==> src/rtl/cpu_run_monitor.sv <==
// Run monitor for the single-cycle CPU: tracks register/memory value checks, misaligned
// stores, the end-of-program sentinel and a RUN-cycle timeout.
module cpu_run_monitor #(
   parameter int          N_CHECKS     = 2,
   parameter int          XLEN         = 32,
   parameter int          CYC_W        = 16,
   parameter int          MAX_CYCLES   = 2000,
   parameter logic [31:0] END_SENTINEL = 32'h0000_006F
) (
   input  logic                      clk,
   input  logic                      reset,
   input  logic                      start,
   input  logic                      retire_valid,
   input  logic [XLEN-1:0]           retire_pc,
   input  logic [31:0]               retire_instr,
   input  logic                      rf_we,
   input  logic [4:0]                rf_waddr,
   input  logic [XLEN-1:0]           rf_wdata,
   input  logic                      st_en,
   input  logic [XLEN-1:0]           st_addr,
   input  logic [XLEN-1:0]           st_data,
   input  logic [N_CHECKS-1:0]       cfg_is_mem,
   input  logic [N_CHECKS*XLEN-1:0]  cfg_target,
   input  logic [N_CHECKS*XLEN-1:0]  cfg_value,
   output logic [1:0]                state,
   output logic                      done,
   output logic                      pass,
   output logic [N_CHECKS-1:0]       hit,
   output logic [N_CHECKS*CYC_W-1:0] hit_cycle,
   output logic [CYC_W-1:0]          cycles,
   output logic [XLEN-1:0]           end_pc,
   output logic [7:0]                misalign_cnt
);

   localparam logic [1:0] S_IDLE    = 2'd0;
   localparam logic [1:0] S_RUN     = 2'd1;
   localparam logic [1:0] S_DONE    = 2'd2;
   localparam logic [1:0] S_TIMEOUT = 2'd3;

   logic [1:0]                r_state;
   logic [1:0]                w_next_state;
   logic [N_CHECKS-1:0]       r_cfg_is_mem;
   logic [N_CHECKS*XLEN-1:0]  r_cfg_target;
   logic [N_CHECKS*XLEN-1:0]  r_cfg_value;
   logic [N_CHECKS-1:0]       r_hit;
   logic [N_CHECKS*CYC_W-1:0] r_hit_cycle;
   logic [CYC_W-1:0]          r_cycles;
   logic [XLEN-1:0]           r_end_pc;
   logic [7:0]                r_misalign;
   logic                      r_pass;

   logic [N_CHECKS-1:0]       w_match;
   logic                      w_sentinel;
   logic                      w_timeout;
   logic                      w_misalign;
   logic                      w_arm;
   logic                      w_run;

   assign w_run      = (r_state == S_RUN);
   assign w_arm      = start && !w_run;
   assign w_sentinel = retire_valid && (retire_instr == END_SENTINEL);
   assign w_timeout  = (r_cycles == CYC_W'(MAX_CYCLES - 1));
   assign w_misalign = st_en && (st_addr[1:0] != 2'b00);

   // Per-check comparators against the configuration latched at arm time.
   for (genvar g = 0; g < N_CHECKS; g++) begin : g_chk
      logic [XLEN-1:0] w_tgt;
      logic [XLEN-1:0] w_val;
      logic            w_reg_hit;
      logic            w_mem_hit;
      assign w_tgt     = r_cfg_target[g*XLEN +: XLEN];
      assign w_val     = r_cfg_value[g*XLEN +: XLEN];
      assign w_reg_hit = rf_we && (rf_waddr == w_tgt[4:0]) && (rf_waddr != 5'd0) &&
                         (rf_wdata == w_val);
      assign w_mem_hit = st_en && (st_addr == w_tgt) && (st_addr[1:0] == 2'b00) &&
                         (st_data == w_val);
      assign w_match[g] = r_cfg_is_mem[g] ? w_mem_hit : w_reg_hit;
   end

   always_ff @(posedge clk) begin
      if (!reset) r_state <= S_IDLE;
      else        r_state <= w_next_state;
   end

   always_comb begin
      w_next_state = r_state;
      case (r_state)
         S_RUN: begin
            if (w_sentinel)     w_next_state = S_DONE;
            else if (w_timeout) w_next_state = S_TIMEOUT;
         end
         default: begin
            if (start) w_next_state = S_RUN;
         end
      endcase
   end

   always_comb begin
      state = r_state;
      done  = (r_state == S_DONE) || (r_state == S_TIMEOUT);
   end

   // Status registers only move in RUN or on an arm; DONE/TIMEOUT hold everything.
   always_ff @(posedge clk) begin
      if (!reset) begin
         r_cfg_is_mem <= '0;
         r_cfg_target <= '0;
         r_cfg_value  <= '0;
         r_hit        <= '0;
         r_hit_cycle  <= '0;
         r_cycles     <= '0;
         r_end_pc     <= '0;
         r_misalign   <= '0;
         r_pass       <= 1'b0;
      end else if (w_arm) begin
         r_cfg_is_mem <= cfg_is_mem;
         r_cfg_target <= cfg_target;
         r_cfg_value  <= cfg_value;
         r_hit        <= '0;
         r_hit_cycle  <= '0;
         r_cycles     <= '0;
         r_end_pc     <= '0;
         r_misalign   <= '0;
         r_pass       <= 1'b0;
      end else if (w_run) begin
         r_cycles <= r_cycles + 1'b1;
         r_hit    <= r_hit | w_match;
         for (int k = 0; k < N_CHECKS; k++) begin
            if (w_match[k] && !r_hit[k]) r_hit_cycle[k*CYC_W +: CYC_W] <= r_cycles;
         end
         if (w_misalign && (r_misalign != 8'hFF)) r_misalign <= r_misalign + 8'd1;
         if (w_sentinel) begin
            r_end_pc <= retire_pc;
            r_pass   <= &(r_hit | w_match);
         end else if (w_timeout) begin
            r_pass   <= 1'b0;
         end
      end
   end

   assign pass         = r_pass;
   assign hit          = r_hit;
   assign hit_cycle    = r_hit_cycle;
   assign cycles       = r_cycles;
   assign end_pc       = r_end_pc;
   assign misalign_cnt = r_misalign;

endmodule
==> config.mk <==
export PLATFORM = ihp-sg13g2
export DESIGN_NAME = cpu_run_monitor
export DESIGN_NICKNAME = d
export VERILOG_FILES = /design/src/rtl/cpu_run_monitor.sv
export SDC_FILE = /design/constraint.sdc
export NUM_CORES = 1
export LEC_CHECK = 0
export BUFFER_PORTS_ARGS = -buffer_cell sg13g2_buf_2
export CORE_UTILIZATION = 45
export CTS_CLUSTER_SIZE = 5
export DETAILED_ROUTE_END_ITERATION = 10
export MAX_ROUTING_LAYER = Metal4
export PLACE_DENSITY = 0.83
export SLEW_MARGIN = 20
export SYNTH_ARGS = -nofsm -noshare
export SYNTH_HDL_FRONTEND = slang
export SYNTH_SLANG_ARGS = --single-unit
==> constraint.sdc <==
create_clock -name clk -period 1.65 [get_ports clk]
set_clock_uncertainty 0.2 [all_clocks]
set_input_delay 0.0825 -clock clk [delete_from_list [all_inputs] [get_ports clk]]
set_output_delay 0.0825 -clock clk [all_outputs]
set_load 0.005 [all_outputs]
==> ihp-sg13g2_excerpts/config.mk <==
# Excerpt of ihp-sg13g2/config.mk
# A value set with ?= is a default, which the design's own settings replace.
export DONT_USE_CELLS += \
sg13g2_lgcp_1 \
sg13g2_sighold \
sg13g2_slgcp_1 \
sg13g2_dfrbp_2
export CORE_MARGIN ?= 17.5
export PLACE_DENSITY ?= 0.65
export MIN_ROUTING_LAYER    ?= Metal2
export MAX_ROUTING_LAYER    ?= Metal5
==> ihp-sg13g2_excerpts/tech.lef <==
# Excerpt of ihp-sg13g2/lef/sg13g2_tech.lef
LAYER Metal1
  TYPE ROUTING ;
  DIRECTION HORIZONTAL ;
  PITCH 0.42 ;
  WIDTH 0.16 ;
END Metal1
LAYER Metal2
  TYPE ROUTING ;
  DIRECTION VERTICAL ;
  PITCH 0.48 ;
  WIDTH 0.20 ;
END Metal2
LAYER Metal3
  TYPE ROUTING ;
  DIRECTION HORIZONTAL ;
  PITCH 0.42 ;
  WIDTH 0.20 ;
END Metal3
LAYER Metal4
  TYPE ROUTING ;
  DIRECTION VERTICAL ;
  PITCH 0.48 ;
  WIDTH 0.20 ;
END Metal4
LAYER Metal5
  TYPE ROUTING ;
  DIRECTION HORIZONTAL ;
  PITCH 0.42 ;
  WIDTH 0.20 ;
END Metal5
# Excerpt of ihp-sg13g2/lef/sg13g2_stdcell.lef
SITE CoreSite
  CLASS CORE ;
  SIZE 0.48 BY 3.78 ;
END CoreSite
==> ihp-sg13g2_excerpts/setRC.tcl <==
# Excerpt of ihp-sg13g2/setRC.tcl
# Resistance in kohm and capacitance in pF, per um of wire. Final timing uses extracted values instead.
set_layer_rc -layer Metal2 -resistance 2.53519E-03 -capacitance 1.69121E-04
set_layer_rc -layer Metal3 -resistance 1.54329E-03 -capacitance 1.82832E-04
set_layer_rc -layer Metal4 -resistance 6.31424E-04 -capacitance 1.66454E-04
set_layer_rc -layer Metal5 -resistance 6.84051E-04 -capacitance 8.57431E-05
set_wire_rc -signal -resistance 2.07259E-03 -capacitance 1.73072E-04
set_wire_rc -clock -resistance 2.48603E-03 -capacitance 1.44812E-04
==> ihp-sg13g2_excerpts/cells.lib <==
/* Excerpt of the cell library that the flow read, with its values unchanged. Cells: for some kinds
   of gate, the type with the most total area after synthesis of run 1. Some cells of the worst
   setup path after synthesis of run 1 are included. Some of that path's arcs have their delay
   table, with only the index points near the path's slews and loads. Where several tables fit an
   arc's edges, the slowest sets its delay; tables that set no delay on this path are left out. The
   other tables are samples, cut to their first index points. Everything else is left out. */
/* ihp-sg13g2/lib/sg13g2_stdcell_typ_1p20V_25C.lib */
library (sg13g2_stdcell_typ_1p20V_25C) {
  delay_model : table_lookup;
  capacitive_load_unit (1,pf);
  leakage_power_unit : "1pW";
  time_unit : "1ns";
  voltage_unit : "1V";
  input_threshold_pct_fall : 50;
  input_threshold_pct_rise : 50;
  nom_temperature : 25;
  nom_voltage : 1.2;
  output_threshold_pct_fall : 50;
  output_threshold_pct_rise : 50;
  slew_lower_threshold_pct_fall : 20;
  slew_lower_threshold_pct_rise : 20;
  slew_upper_threshold_pct_fall : 80;
  slew_upper_threshold_pct_rise : 80;
  operating_conditions (sg13g2_stdcell_typ_1p20V_25C) {
    process : 1;
    temperature : 25;
    voltage : 1.2;
  }
  lu_table_template (TIMING_DELAY_7x7ds1) {
    variable_1 : input_net_transition;
    variable_2 : total_output_net_capacitance;
  }
  power_lut_template (passive_POWER_7x1ds1) {
    variable_1 : input_transition_time;
  }
  cell (sg13g2_a21o_2) {
    area : 14.5152;
    pin (X) {
      direction : "output";
      function : "((A1*A2)+B1)";
      timing () {
        related_pin : "A2";
        timing_sense : positive_unate;
        timing_type : combinational;
        when : "!B1";
        cell_rise (TIMING_DELAY_7x7ds1) {
          index_1 ("0.0966, 0.174");
          index_2 ("0.001, 0.0468, 0.078");
          values ( \
            "0.124156, 0.202096, 0.246234", \
            "0.149722, 0.229063, 0.273381" \
          );
        }
      }
    }
    pin (A1) {
      direction : "input";
      capacitance : 0.00289873;
    }
    pin (A2) {
      direction : "input";
      capacitance : 0.00289238;
    }
    pin (B1) {
      direction : "input";
      capacitance : 0.00274853;
    }
  }
  cell (sg13g2_buf_8) {
    area : 23.5872;
    pin (X) {
      direction : "output";
      function : "A";
      timing () {
        related_pin : "A";
        timing_sense : positive_unate;
        timing_type : combinational;
        cell_rise (TIMING_DELAY_7x7ds1) {
          index_1 ("0.0186, 0.0966, 0.174");
          index_2 ("0.001, 0.1872");
          values ( \
            "0.0558704, 0.128711", \
            "0.0936785, 0.167695", \
            "0.118276, 0.194256" \
          );
        }
      }
    }
    pin (A) {
      direction : "input";
      capacitance : 0.00856578;
    }
  }
  cell (sg13g2_dfrbpq_1) {
    area : 48.9888;
    cell_leakage_power : 510.516;
    pin (Q) {
      direction : "output";
      function : "IQ";
    }
    pin (CLK) {
      direction : "input";
      capacitance : 0.00276968;
      internal_power () {
        rise_power (passive_POWER_7x1ds1) {
          index_1 ("0.0186, 0.0966, 0.174");
          values ( \
            "0.0110468, 0.0106605, 0.0106869" \
          );
        }
      }
    }
    pin (D) {
      direction : "input";
      capacitance : 0.00141962;
    }
    pin (RESET_B) {
      direction : "input";
      capacitance : 0.00508666;
    }
    ff (IQ,IQN) {
      clear : "RESET_B'";
      clocked_on : "CLK";
      next_state : "D";
    }
  }
  cell (sg13g2_mux2_1) {
    area : 18.144;
    cell_leakage_power : 246.339;
    pin (X) {
      direction : "output";
      function : "(!S*A0)+(S*A1)";
    }
    pin (A0) {
      direction : "input";
      capacitance : 0.00278055;
    }
    pin (A1) {
      direction : "input";
      capacitance : 0.00288461;
    }
    pin (S) {
      direction : "input";
      capacitance : 0.00505031;
    }
  }
  cell (sg13g2_nand4_1) {
    area : 10.8864;
    pin (Y) {
      direction : "output";
      function : "!(A*B*C*D)";
      timing () {
        related_pin : "D";
        timing_sense : negative_unate;
        timing_type : combinational;
        cell_fall (TIMING_DELAY_7x7ds1) {
          index_1 ("0.0186, 0.0966, 0.174");
          index_2 ("0.001, 0.0234, 0.039");
          values ( \
            "0.0829563, 0.26089, 0.383439", \
            "0.108794, 0.289985, 0.412895", \
            "0.1265, 0.313436, 0.436884" \
          );
        }
      }
    }
    pin (A) {
      direction : "input";
      capacitance : 0.00287103;
    }
    pin (B) {
      direction : "input";
      capacitance : 0.00301034;
    }
    pin (C) {
      direction : "input";
      capacitance : 0.00302907;
    }
    pin (D) {
      direction : "input";
      capacitance : 0.00299934;
    }
  }
  cell (sg13g2_nor4_2) {
    area : 21.7728;
    pin (Y) {
      direction : "output";
      function : "!(A+B+C+D)";
      timing () {
        related_pin : "B";
        timing_sense : negative_unate;
        timing_type : combinational;
        cell_rise (TIMING_DELAY_7x7ds1) {
          index_1 ("0.0186, 0.0966, 0.174");
          index_2 ("0.001, 0.0468");
          values ( \
            "0.106402, 0.381209", \
            "0.131772, 0.407908", \
            "0.148284, 0.429142" \
          );
        }
      }
    }
    pin (A) {
      direction : "input";
      capacitance : 0.00575888;
    }
    pin (B) {
      direction : "input";
      capacitance : 0.00571716;
    }
    pin (C) {
      direction : "input";
      capacitance : 0.00567206;
    }
    pin (D) {
      direction : "input";
      capacitance : 0.00553397;
    }
  }
  cell (sg13g2_xor2_1) {
    area : 14.5152;
    cell_leakage_power : 184.817;
    pin (X) {
      direction : "output";
      function : "(A^B)";
    }
    pin (A) {
      direction : "input";
      capacitance : 0.00574527;
    }
    pin (B) {
      direction : "input";
      capacitance : 0.00513561;
    }
  }
}
---- Cells and area after synthesis of run 1, for the excerpt's cell types ----
instances and area
  cell type                      count  area (µm²)
  dfrbpq_1                       223    10924.5
  mux2_1                         129    2340.6
  xor2_1                         118    1712.8
  nand4_1                        71     772.9
  nor4_2                         10     217.7
  buf_8                          8      188.7
  a21o_2                         2      29.0
  types not in the excerpt (27)  690    6715.1
  total                          1251   22901.3

---- Worst setup path after synthesis of run 1, arc by arc ----
OpenSTA, ideal clock, no wires.
launch
  path kind ............................... register to register
  clock arrival at the launching flip-flop .. 0.0000 ns
arc by arc
  cell type  timing arc  transitions   input slew (ns)  fanout  load capacitance (pF)  cell delay (ns)
  dfrbpq_1   CLK to Q    rise to fall  0.0000           3       0.0142                 0.1776
  xor2_1     A to X      fall to fall  0.0523           1       0.0058                 0.1135
  nor4_2     A to Y      fall to rise  0.0589           1       0.0031                 0.1372
  nand4_1    C to Y      rise to fall  0.0922           2       0.0115                 0.1885
  nor4_2     B to Y      fall to rise  0.1658           1       0.0029                 0.1583
  a21o_2     A2 to X     rise to rise  0.0968           1       0.0087                 0.1374
  buf_8      A to X      rise to rise  0.0371           9       0.0427                 0.0812
  buf_16     A to X      rise to rise  0.0353           10      0.0312                 0.0700
  nand4_1    D to Y      rise to fall  0.0225           1       0.0030                 0.1002
  a21oi_1    A2 to Y     fall to rise  0.0812           1       0.0014                 0.0800
end of the path
  data arrival time ....................... 1.2439 ns
  required time ........................... 1.3238 ns
  path slack .............................. 0.0800 ns

==> results.sh, run 1 <==
export IMPL_htreeDepth=3
export IMPL_setup_viol=35
export IMPL_worst_setup_path_end_kind="flop"
export IMPL_synth_comb_area_leader="simple AND/OR/NAND/NOR gates"
export IMPL_final_cells=2388
export IMPL_rows=59
export IMPL_leakagePower_uw=1.25
export IMPL_fin_crit_ns=2.06
export IMPL_die_area_sq_um=67900
export IMPL_grt_pass1_vias=14100
export IMPL_antenna_found_initial=0
export IMPL_fmaxAchievable_mhz=487
export IMPL_cap_violations=0
export IMPL_ys_ff_latch=223
export IMPL_path_clk_slew_ns=0.03
export IMPL_report_final_hold_viol_count=0
export IMPL_wl_metal3_microns=34800
export IMPL_yosysTopAreaCell="dfrbpq_1"
export IMPL_n_antenna_cell=0
export IMPL_core_area_sq_um=50200
export IMPL_synth_cell_types=34
export IMPL_power_density_nw_per_um2=456
export IMPL_viasPerCell=6.15
export IMPL_nFillCells=1966
export IMPL_io_pins=395
export IMPL_grt_max_degree=9
export IMPL_wl_per_cell_microns=36.2
export IMPL_critical_path_required_ns=1.64
export IMPL_critPathMaxFanout=5
export IMPL_violations="setup timing"
export IMPL_drive_gt1_share_pct=24.5
export IMPL_overflow=0
export IMPL_synthTopCellsByArea="dfrbpq_1 (48%), mux2_1 (10%), xor2_1 (7.5%)"
export IMPL_highest_layer="Metal4"
export IMPL_cts_tree="built"
export IMPL_synthXorXnorAreaFrac_pct=12.9
export IMPL_multi_input_area_sq_um=11300
export IMPL_area_delta_synth_final_pct=56.8
export IMPL_dp_hpwl_microns=60000
export IMPL_maxSlewHeadroom_pct=84.7
export IMPL_cts_max_path_buffers=3
export IMPL_rsz0062_at_grt="true"
export IMPL_grt_pass1_wl_microns=120000
export IMPL_taps=0
export IMPL_drv_fanout=0
export IMPL_dr_pass1_iters=5
export IMPL_place_gp_congestion=0.794
export IMPL_nets=2687
export IMPL_root_buffer="buf_8"
export IMPL_muxShareOfSynthArea_pct=10.3
export IMPL_synth_most_common_cell="dfrbpq_1"
export IMPL_dpl_cell_count=2139
export IMPL_regArea_sq_um=10900
export IMPL_min_period_over_period_pct=125
export IMPL_netlist_top_cells_count="dfrbpq_1 (223), and2_1 (136), mux2_1 (129), xor2_1 (118), xnor2_1 (85)"
export IMPL_wl_metal2_microns=42100
export IMPL_status="complete, but fails checks"
export IMPL_clock_latency_ns=0.32
export IMPL_io_buffer_count=394
export IMPL_antenna_left=0
export IMPL_wl_metal4_microns=9590
export IMPL_synthCells=1251
export IMPL_setup_slack_ns=-0.405
export IMPL_worst_slew_pin_slew_ns=0.383
export IMPL_synth_simple_area_share_pct=20.8
export IMPL_yosysTopAreaCellShare_pct=47.7
export IMPL_clkSinkCount=223
export IMPL_yosysSeqAreaShare_pct=47.7
export IMPL_die_y_microns=261
export IMPL_worstHoldPathType="in2reg"
export IMPL_initial_core_util_pct=45.6
export IMPL_crit_type="reg2reg"
export IMPL_drc=0
export IMPL_start_kind="flop"
export IMPL_drt_iter0_markers=1408
export IMPL_drv_slew=0
export IMPL_syn_area_sq_um=22900
export IMPL_p_total_uw=16400
export IMPL_irDropWorstVdd_v=0.00934
export IMPL_crit_arrival_ns=2.04
export IMPL_grt_usage_pct=22.0
export IMPL_syn_mean_instance_area_sq_um=18.3
export IMPL_drt_wl_total_microns=86500
export IMPL_ys_flop_type="dfrbpq_1"
export IMPL_vias=14700
export IMPL_synth_compound_area_share_pct=4.52
export IMPL_die_x_microns=261
export IMPL_synth_warnings=1
export IMPL_cts_inserted_buffers=54
## sequential cells by signal (all words and copies together), names as in the netlist
name,cells
r_cfg_target,64
r_cfg_value,64
end_pc,32
hit_cycle,32
cycles,16
misalign_cnt,8
hit,2
r_cfg_is_mem,2
state,2
pass,1
## worst max-delay path, stage by stage, from the launching register on
cell and delay (ns):
dfrbpq_1 0.23, xnor2_1 0.18, nand4_1 0.26, nor4_1 0.27, and4_2 0.26, a21o_2 0.21, buf_2 0.12, nand3_1 0.09
a21oi_1 0.10
## area by class of cell
cell class	instances	area share (%)
inverter	11	0.167
multi-input combinational	943	31.5
clock buffer	57	6.65
clock inverter	1	0.0202
tie	223	4.51
timing repair buffer	930	26.7
sequential	223	30.5
## power by group
part / total [uW] / internal [uW] / switching [uW]
sequential: 7680 / 7560 / 121
clock: 6690 / 4600 / 2100
combinational: 1990 / 1050 / 937
## cell usage in the layout, fill, tap and decap left out, types with 2 or more instances in the layout
master,count
and3_1,4
buf_2,442
dfrbpq_2,14
o21ai_1,35
nor2_1,36
nor2b_2,2
inv_1,11
mux2_1,129
buf_1,285
and2_1,136
dlygate4sd3_1,170
a21oi_1,62
nand2_1,50
nand3_1,36
nand4_1,71
a21o_2,2
nor4_2,22
nand2b_1,75
buf_8,34
nor2b_1,13
nor3_1,12
tiehi,223
buf_16,49
buf_4,6
xnor2_1,85
a21oi_2,10
xor2_1,118
dfrbpq_1,209
nor4_1,30
or2_1,2
and4_1,5
or4_1,2
## worst paths after layout
path	endpoint	cells past startpoint	slack (ns)	from
hold / removal	end_pc[29]	7	0.02	retire_instr[19]
hold reg to reg	end_pc[21]	2	0.10	end_pc[21]
setup / recovery	hit_cycle[15]	8	-0.41	r_cfg_target[2]
setup reg to reg	hit_cycle[15]	8	-0.41	r_cfg_target[2]
## metal layers
metal	vias up	track usage [%]
Metal4	0	3.08
Metal3	1214	22.4
Metal2	6913	40.3
Metal5	-	-
Metal1	6560	-
## what timing repair did
action,4_1_cts,5_1_grt
hold buffers,172,0
hold endpoints to repair,166,0
setup endpoints to repair,46,86
setup buffers,9,11
pin swaps,64,39
resized for setup,23,37
## logic make-up after synthesis
family | Yosys count
other cells | 1
mux | 130
buf+inv | 84
compound gates | 111
simple gates | 499
flops | 223
xor+xnor | 203
## per-stage QoR
| stage | area, sq um | util (%) | setup slack (ns) | hold WS [ns] | TNS (ns) |
|---|---|---|---|---|---|
| 2_1_floorplan | 24500 | - | 0.0800 | -0.0117 | 0 |
| 3_3_place_gp | 30100 | 60.0 | -0.393 | 0.0523 | -9.70 |
| 3_5_place_dp | 30100 | 60.0 | -0.461 | 0.0564 | -11.46 |
| 4_1_cts | 35600 | 70.9 | -0.235 | 0.0139 | -5.96 |
| 5_1_grt | 35900 | 71.5 | -0.416 | 0.00472 | -12.10 |
| 6_report | 35900 | 71.5 | -0.405 | 0.0167 | -10.51 |
(Power assumes the default switching activity.)
==> run 2: changes to the inputs <==
Settings changed: CORE_UTILIZATION 45 to 36, CTS_CLUSTER_SIZE 5 to 6, PLACE_DENSITY 0.83 to 0.7.
==> results.sh, run 2 (same netlist as run 1, synthesis figures left out) <==
export IMPL_viasPerCell=5.66
export IMPL_nets=2722
export IMPL_worst_slew_pin_slew_ns=0.313
export IMPL_antenna_left=0
export IMPL_dr_pass1_iters=5
export IMPL_crit_type="reg2reg"
export IMPL_p_seq_share_pct=49.8
export IMPL_drive_gt1_share_pct=23.6
export IMPL_cts_inserted_buffers=47
export IMPL_wl_metal4_microns=6230
export IMPL_drv_slew=0
export IMPL_r2r_start="r_cfg_value[44]"
export IMPL_critPathTopFamily="simple AND/OR/NAND/NOR gates"
export IMPL_rrSetupSlack_ns=-0.31
export IMPL_grt_max_degree=9
export IMPL_setup_slack_ns=-0.313
export IMPL_status="complete, but fails checks"
export IMPL_p_total_uw=15400
export IMPL_crit_path_max_incr_delay_ns=0.21
export IMPL_root_buffer="buf_8"
export IMPL_worstHoldPathType="in2reg"
export IMPL_taps=0
export IMPL_leakagePower_uw=1.99
export IMPL_rsz0062_at_grt="true"
export IMPL_antenna_found_initial=0
export IMPL_clock_latency_ns=0.32
export IMPL_io_pins=395
export IMPL_htreeDepth=3
export IMPL_fmaxAchievable_mhz=509
export IMPL_cap_violations=0
export IMPL_drt_iter0_markers=1131
export IMPL_crit_arrival_ns=1.94
export IMPL_worst_setup_path_end_kind="flop"
export IMPL_drc=0
export IMPL_wl_metal3_microns=34600
export IMPL_overflow=0
export IMPL_swShare_pct=18.7
export IMPL_maxSlewHeadroom_pct=87.5
export IMPL_clkPwrFrac_pct=37.7
export IMPL_final_common_cell="buf_2"
export IMPL_place_gp_congestion=0.753
export IMPL_vias=13700
export IMPL_wl_per_cell_microns=33.2
export IMPL_violations="setup timing"
export IMPL_timing_rr_end="hit_cycle[16]"
export IMPL_cts_tree="built"
export IMPL_critPathMaxFanout=5
export IMPL_drt_wl_total_microns=80300
export IMPL_largestRegisters="r_cfg_target (64), r_cfg_value (64)"
export IMPL_multi_input_area_sq_um=11200
export IMPL_n_antenna_cell=0
export IMPL_core_area_sq_um=62700
export IMPL_drv_fanout=0
export IMPL_critical_path_required_ns=1.62
export IMPL_layout_common_cells="buf_2 (446), buf_1 (326), tiehi (223), dfrbpq_1 (211), dlygate4sd3_1 (166)"
export IMPL_area_delta_synth_final_pct=55.7
export IMPL_endpoint="hit_cycle[16]"
export IMPL_rows=66
export IMPL_cp_slowest_cell="a21o_2"
export IMPL_regArea_sq_um=10900
export IMPL_crit_chain="buf_2 -> xnor2_1 -> nand4_1 -> or2_1 -> nor4_2 -> a21o_2 -> buf_8 -> buf_8 -> nand4_1 -> a21oi_1"
export IMPL_cts_max_path_buffers=3
export IMPL_start_kind="flop"
export IMPL_grt_pass1_vias=13800
export IMPL_die_y_microns=287
export IMPL_netSwitchingPower_uw=2870
export IMPL_path_clk_slew_ns=0.02
export IMPL_power_density_nw_per_um2=432
export IMPL_cp_depth=10
export IMPL_setup_viol=35
export IMPL_nFillCells=3207
export IMPL_wl_metal2_microns=39500
export IMPL_die_x_microns=287
export IMPL_irDropWorstVdd_v=0.00996
export IMPL_r2r_cells=10
export IMPL_crit_buf_inv=3
export IMPL_critPathLaunch="r_cfg_value[44]"
export IMPL_clkSinkCount=223
export IMPL_grt_pass1_wl_microns=112000
export IMPL_initial_core_util_pct=36.5
export IMPL_die_area_sq_um=82500
export IMPL_fin_crit_ns=1.96
export IMPL_io_buffer_count=394
export IMPL_report_final_hold_viol_count=0
export IMPL_intPower_uw=12500
export IMPL_grt_usage_pct=17.0
export IMPL_min_period_over_period_pct=119
export IMPL_comb_power_share_pct=12.5
export IMPL_whs_ns=0.0461
export IMPL_dp_hpwl_microns=62000
-- run 2: cell count changes in the layout (fill, tap and decap cells not counted), sizes merged --
cell | previous run | this run
buf | 816 | 855
dlygate4sd3 | 170 | 166
dlygate4sd2 | 1 | 0
inv | 12 | 13
-- run 2: worst min-delay path, stage by stage --
cell,delay (ns)
buf_2,0.06
nand4_1,0.05
nor4_2,0.05
buf_2,0.09
buf_8,0.09
nand2_1,0.04
a21oi_1,0.05
-- run 2: worst min path at each step --
stage                          startpoint          to  slack (ns)  depth (start not counted)
final                        retire_valid  end_pc[14]        0.05                          7
after global routing         retire_valid  end_pc[13]        0.04                          7
after CTS                 retire_instr[3]  end_pc[13]        0.04                          7
after detailed placement     retire_pc[8]   end_pc[8]        0.06                          3
after global placement       retire_pc[8]   end_pc[8]        0.05                          3
after floorplan              retire_pc[0]   end_pc[0]       -0.01                          2
-- run 2: cell type report --
| cell class | instances | share of cell area (%) |
|---|---|---|
| multi-input cells | 943 | 31.4 |
| flip-flops and latches | 223 | 30.7 |
| repair buffers | 972 | 27.5 |
| clock buffers | 49 | 5.68 |
| tie cells | 223 | 4.54 |
| inverters | 11 | 0.168 |
| clock inverters | 2 | 0.0458 |
-- run 2: what timing repair did --
item,4_1_cts,5_1_grt
resized for setup,24,25
pin swaps,63,31
hold buffers,166,0
endpoints found under the setup margin,100,89
setup buffers,15,6
hold endpoints to repair,165,0
-- run 2: power by group through the flow --
| stage | Combinational (uW) | Clock (uW) | Sequential [uW] |
|---|---|---|---|
| global placement | 1570 | 0 | 7710 |
| finish | 1920 | 5810 | 7670 |
| detailed placement | 1590 | 0 | 7720 |
| CTS | 1860 | 5820 | 7670 |
| global route | 2050 | 6080 | 7680 |
| floorplan | 785 | 0 | 7690 |
-- run 2: stage by stage --
step | cells | setup TNS [ns] | instance area, sq um | utilization, % | setup WS (ns)
3_3_place_gp | 2185 | -10.08 | 30500 | 48.6 | -0.416
3_5_place_dp | 2187 | -14.86 | 30500 | 48.7 | -0.504
4_1_cts | 2418 | -7.57 | 35500 | 56.6 | -0.269
5_1_grt | 2423 | -11.37 | 35700 | 56.8 | -0.373
2_1_floorplan | 1473 | 0 | 24500 | - | 0.0800
6_report | 2423 | -7.84 | 35700 | 56.8 | -0.313
-- run 2: routing by layer --
metal | share of wire (%) | vias up | global-route usage, %
Metal1 | - | 6629 | -
Metal2 | 49 | 6405 | 30.0
Metal3 | 43 | 682 | 18.8
Metal4 | 7.8 | 0 | 1.74
Metal5 | 0 | - | -
==> run 3: changes to the inputs <==
Settings changed: RECOVER_POWER set to 50.
==> results.sh, run 3 (same netlist as run 1, synthesis figures left out) <==
export IMPL_wl_per_cell_microns=33.0
export IMPL_die_area_sq_um=82500
export IMPL_setup_viol=170
export IMPL_largestRegisters="r_cfg_target (64), r_cfg_value (64)"
export IMPL_drt_iter0_markers=1123
export IMPL_die_x_microns=287
export IMPL_initial_core_util_pct=36.5
export IMPL_core_area_sq_um=62700
export IMPL_root_buffer="buf_8"
export IMPL_antenna_found_initial=0
export IMPL_clkSinkCount=223
export IMPL_r2r_start="r_cfg_value[44]"
export IMPL_grt_pass1_wl_microns=112000
export IMPL_cap_violations=0
export IMPL_overflow=0
export IMPL_start_kind="flop"
export IMPL_nets=2722
export IMPL_n_antenna_cell=0
export IMPL_min_delay_start="retire_valid"
export IMPL_grt_usage_pct=17.0
export IMPL_crit_chain="buf_2 -> xnor2_1 -> nand4_1 -> or2_1 -> nor4_2 -> a21o_2 -> buf_8 -> buf_8 -> nand4_1 -> a21oi_1"
export IMPL_violations="setup timing"
export IMPL_viasPerCell=5.66
export IMPL_worst_slew_pin_slew_ns=0.299
export IMPL_report_final_hold_viol_count=0
export IMPL_dr_pass1_iters=5
export IMPL_post_dp_cell_area_sq_um=30500
export IMPL_holdPathStages=7
export IMPL_drv_fanout=0
export IMPL_maxSlewHeadroom_pct=88.1
export IMPL_rows=66
export IMPL_cp_slowest_cell="a21o_2"
export IMPL_fmaxAchievable_mhz=505
export IMPL_leakagePower_uw=1.99
export IMPL_r2r_cells=10
export IMPL_setup_slack_ns=-0.329
export IMPL_drv_slew=0
export IMPL_final_cells=2423
export IMPL_dpl_cell_count=2187
export IMPL_holdPathEnd="end_pc[22]"
export IMPL_status="complete, but fails checks"
export IMPL_cts_max_path_buffers=3
export IMPL_crit_path_max_incr_delay_ns=0.21
export IMPL_worst_setup_path_end_kind="flop"
export IMPL_power_density_nw_per_um2=434
export IMPL_rsz0062_at_grt="true"
export IMPL_min_period_over_period_pct=120
export IMPL_io_pins=395
export IMPL_cts_inserted_buffers=47
export IMPL_place_gp_congestion=0.753
export IMPL_cts_tree="built"
export IMPL_drive_gt1_share_pct=19.6
export IMPL_io_buffer_count=394
export IMPL_die_y_microns=287
export IMPL_worstHoldPathType="in2reg"
export IMPL_clock_latency_ns=0.32
export IMPL_taps=0
export IMPL_path_clk_slew_ns=0.02
export IMPL_final_cell_area_sq_um=35400
export IMPL_antenna_left=0
export IMPL_timing_rr_end="hit_cycle[16]"
export IMPL_drc=0
export IMPL_p_total_uw=15400
export IMPL_vias=13700
export IMPL_htreeDepth=3
export IMPL_grt_max_degree=9
export IMPL_fin_crit_ns=1.98
export IMPL_crit_type="reg2reg"
export IMPL_final_common_cell="buf_1"
export IMPL_grt_pass1_vias=13800
export IMPL_rrSetupSlack_ns=-0.33
export IMPL_dp_hpwl_microns=62000
export IMPL_nFillCells=3280
export IMPL_critical_path_required_ns=1.62
export IMPL_crit_arrival_ns=1.95
export IMPL_irDropWorstVdd_v=0.00985
export IMPL_critPathMaxFanout=5
export IMPL_layout_common_cells="buf_1 (422), buf_2 (353), tiehi (223), dfrbpq_1 (212), dlygate4sd3_1 (166)"
export IMPL_area_delta_synth_final_pct=54.7
export IMPL_drt_wl_total_microns=80100
-- run 3: cell count changes in the layout (fill, tap and decap cells not counted) --
cell | before | now
dfrbpq_2 | 12 | 11
buf_8 | 26 | 22
nor2b_2 | 3 | 2
nor4_2 | 14 | 13
nor2b_1 | 12 | 13
nor4_1 | 38 | 39
buf_4 | 16 | 17
buf_1 | 326 | 422
buf_2 | 446 | 353
dfrbpq_1 | 211 | 212
-- run 3: area by class of cell --
type | instances | area [sq um] | area share [%]
clock buffer | 49 | 2030 | 5.72
clock inverter | 2 | 16.3 | 0.0461
inverter | 11 | 59.9 | 0.169
multi-input combinational | 943 | 11200 | 31.6
sequential | 223 | 10900 | 30.9
tie | 223 | 1620 | 4.57
timing repair buffer | 972 | 9570 | 27.0
-- run 3: routing by layer --
metal	share of wire [%]	global-route usage [%]	wire length [microns]	vias to the layer above
Metal1	-	-	-	6625
Metal2	49	30.0	39300	6402
Metal3	43	18.8	34400	683
Metal4	7.9	1.74	6330	0
Metal5	0	-	0	-
-- run 3: how the worst max path moves through the flow --
stage                          startpoint       endpoint  slack, ns  depth (start not counted)
after floorplan           r_cfg_value[55]  hit_cycle[24]       0.08                          9
after global placement     r_cfg_value[1]   hit_cycle[6]      -0.42                          8
after detailed placement   r_cfg_value[1]   hit_cycle[3]      -0.50                          8
after CTS                 r_cfg_value[45]  hit_cycle[23]      -0.27                         11
after global routing      r_cfg_value[44]  hit_cycle[16]      -0.37                         10
final                     r_cfg_value[44]  hit_cycle[16]      -0.33                         10
-- run 3: critical path, delay by kind of cell (launching register included) --
family / cells / cell delay, ns
AND/OR/NAND/NOR: 4 / 0.65
AO/OA/AOI/OAI: 2 / 0.33
buffers and inverters: 3 / 0.26
XOR/XNOR: 1 / 0.20
flip-flops: 1 / 0.19
-- run 3: repair_timing --
action                                 in CTS  in global routing
setup buffers                              15                  6
resized for setup                          24                 25
endpoints found under the hold margin     165                  0
setup endpoints to repair                 100                 89
pin swaps                                  63                 31
hold buffers                              166                  0
-- run 3: stage by stage --
stage | util [%] | hold slack, ns | setup WS (ns) | TNS [ns]
finish | 56.4 | 0.0789 | -0.329 | -15.90
detailed placement | 48.7 | 0.0552 | -0.504 | -14.86
CTS | 56.6 | 0.0366 | -0.269 | -7.57
global route | 56.4 | 0.0707 | -0.373 | -37.22
floorplan | - | -0.0117 | 0.0800 | 0
global placement | 48.6 | 0.0504 | -0.416 | -10.08
-- run 3: power by group --
group	internal, uW	switching [uW]
Sequential	7560	111
Clock	3910	1890
Combinational	1050	859
Total	12500	2860
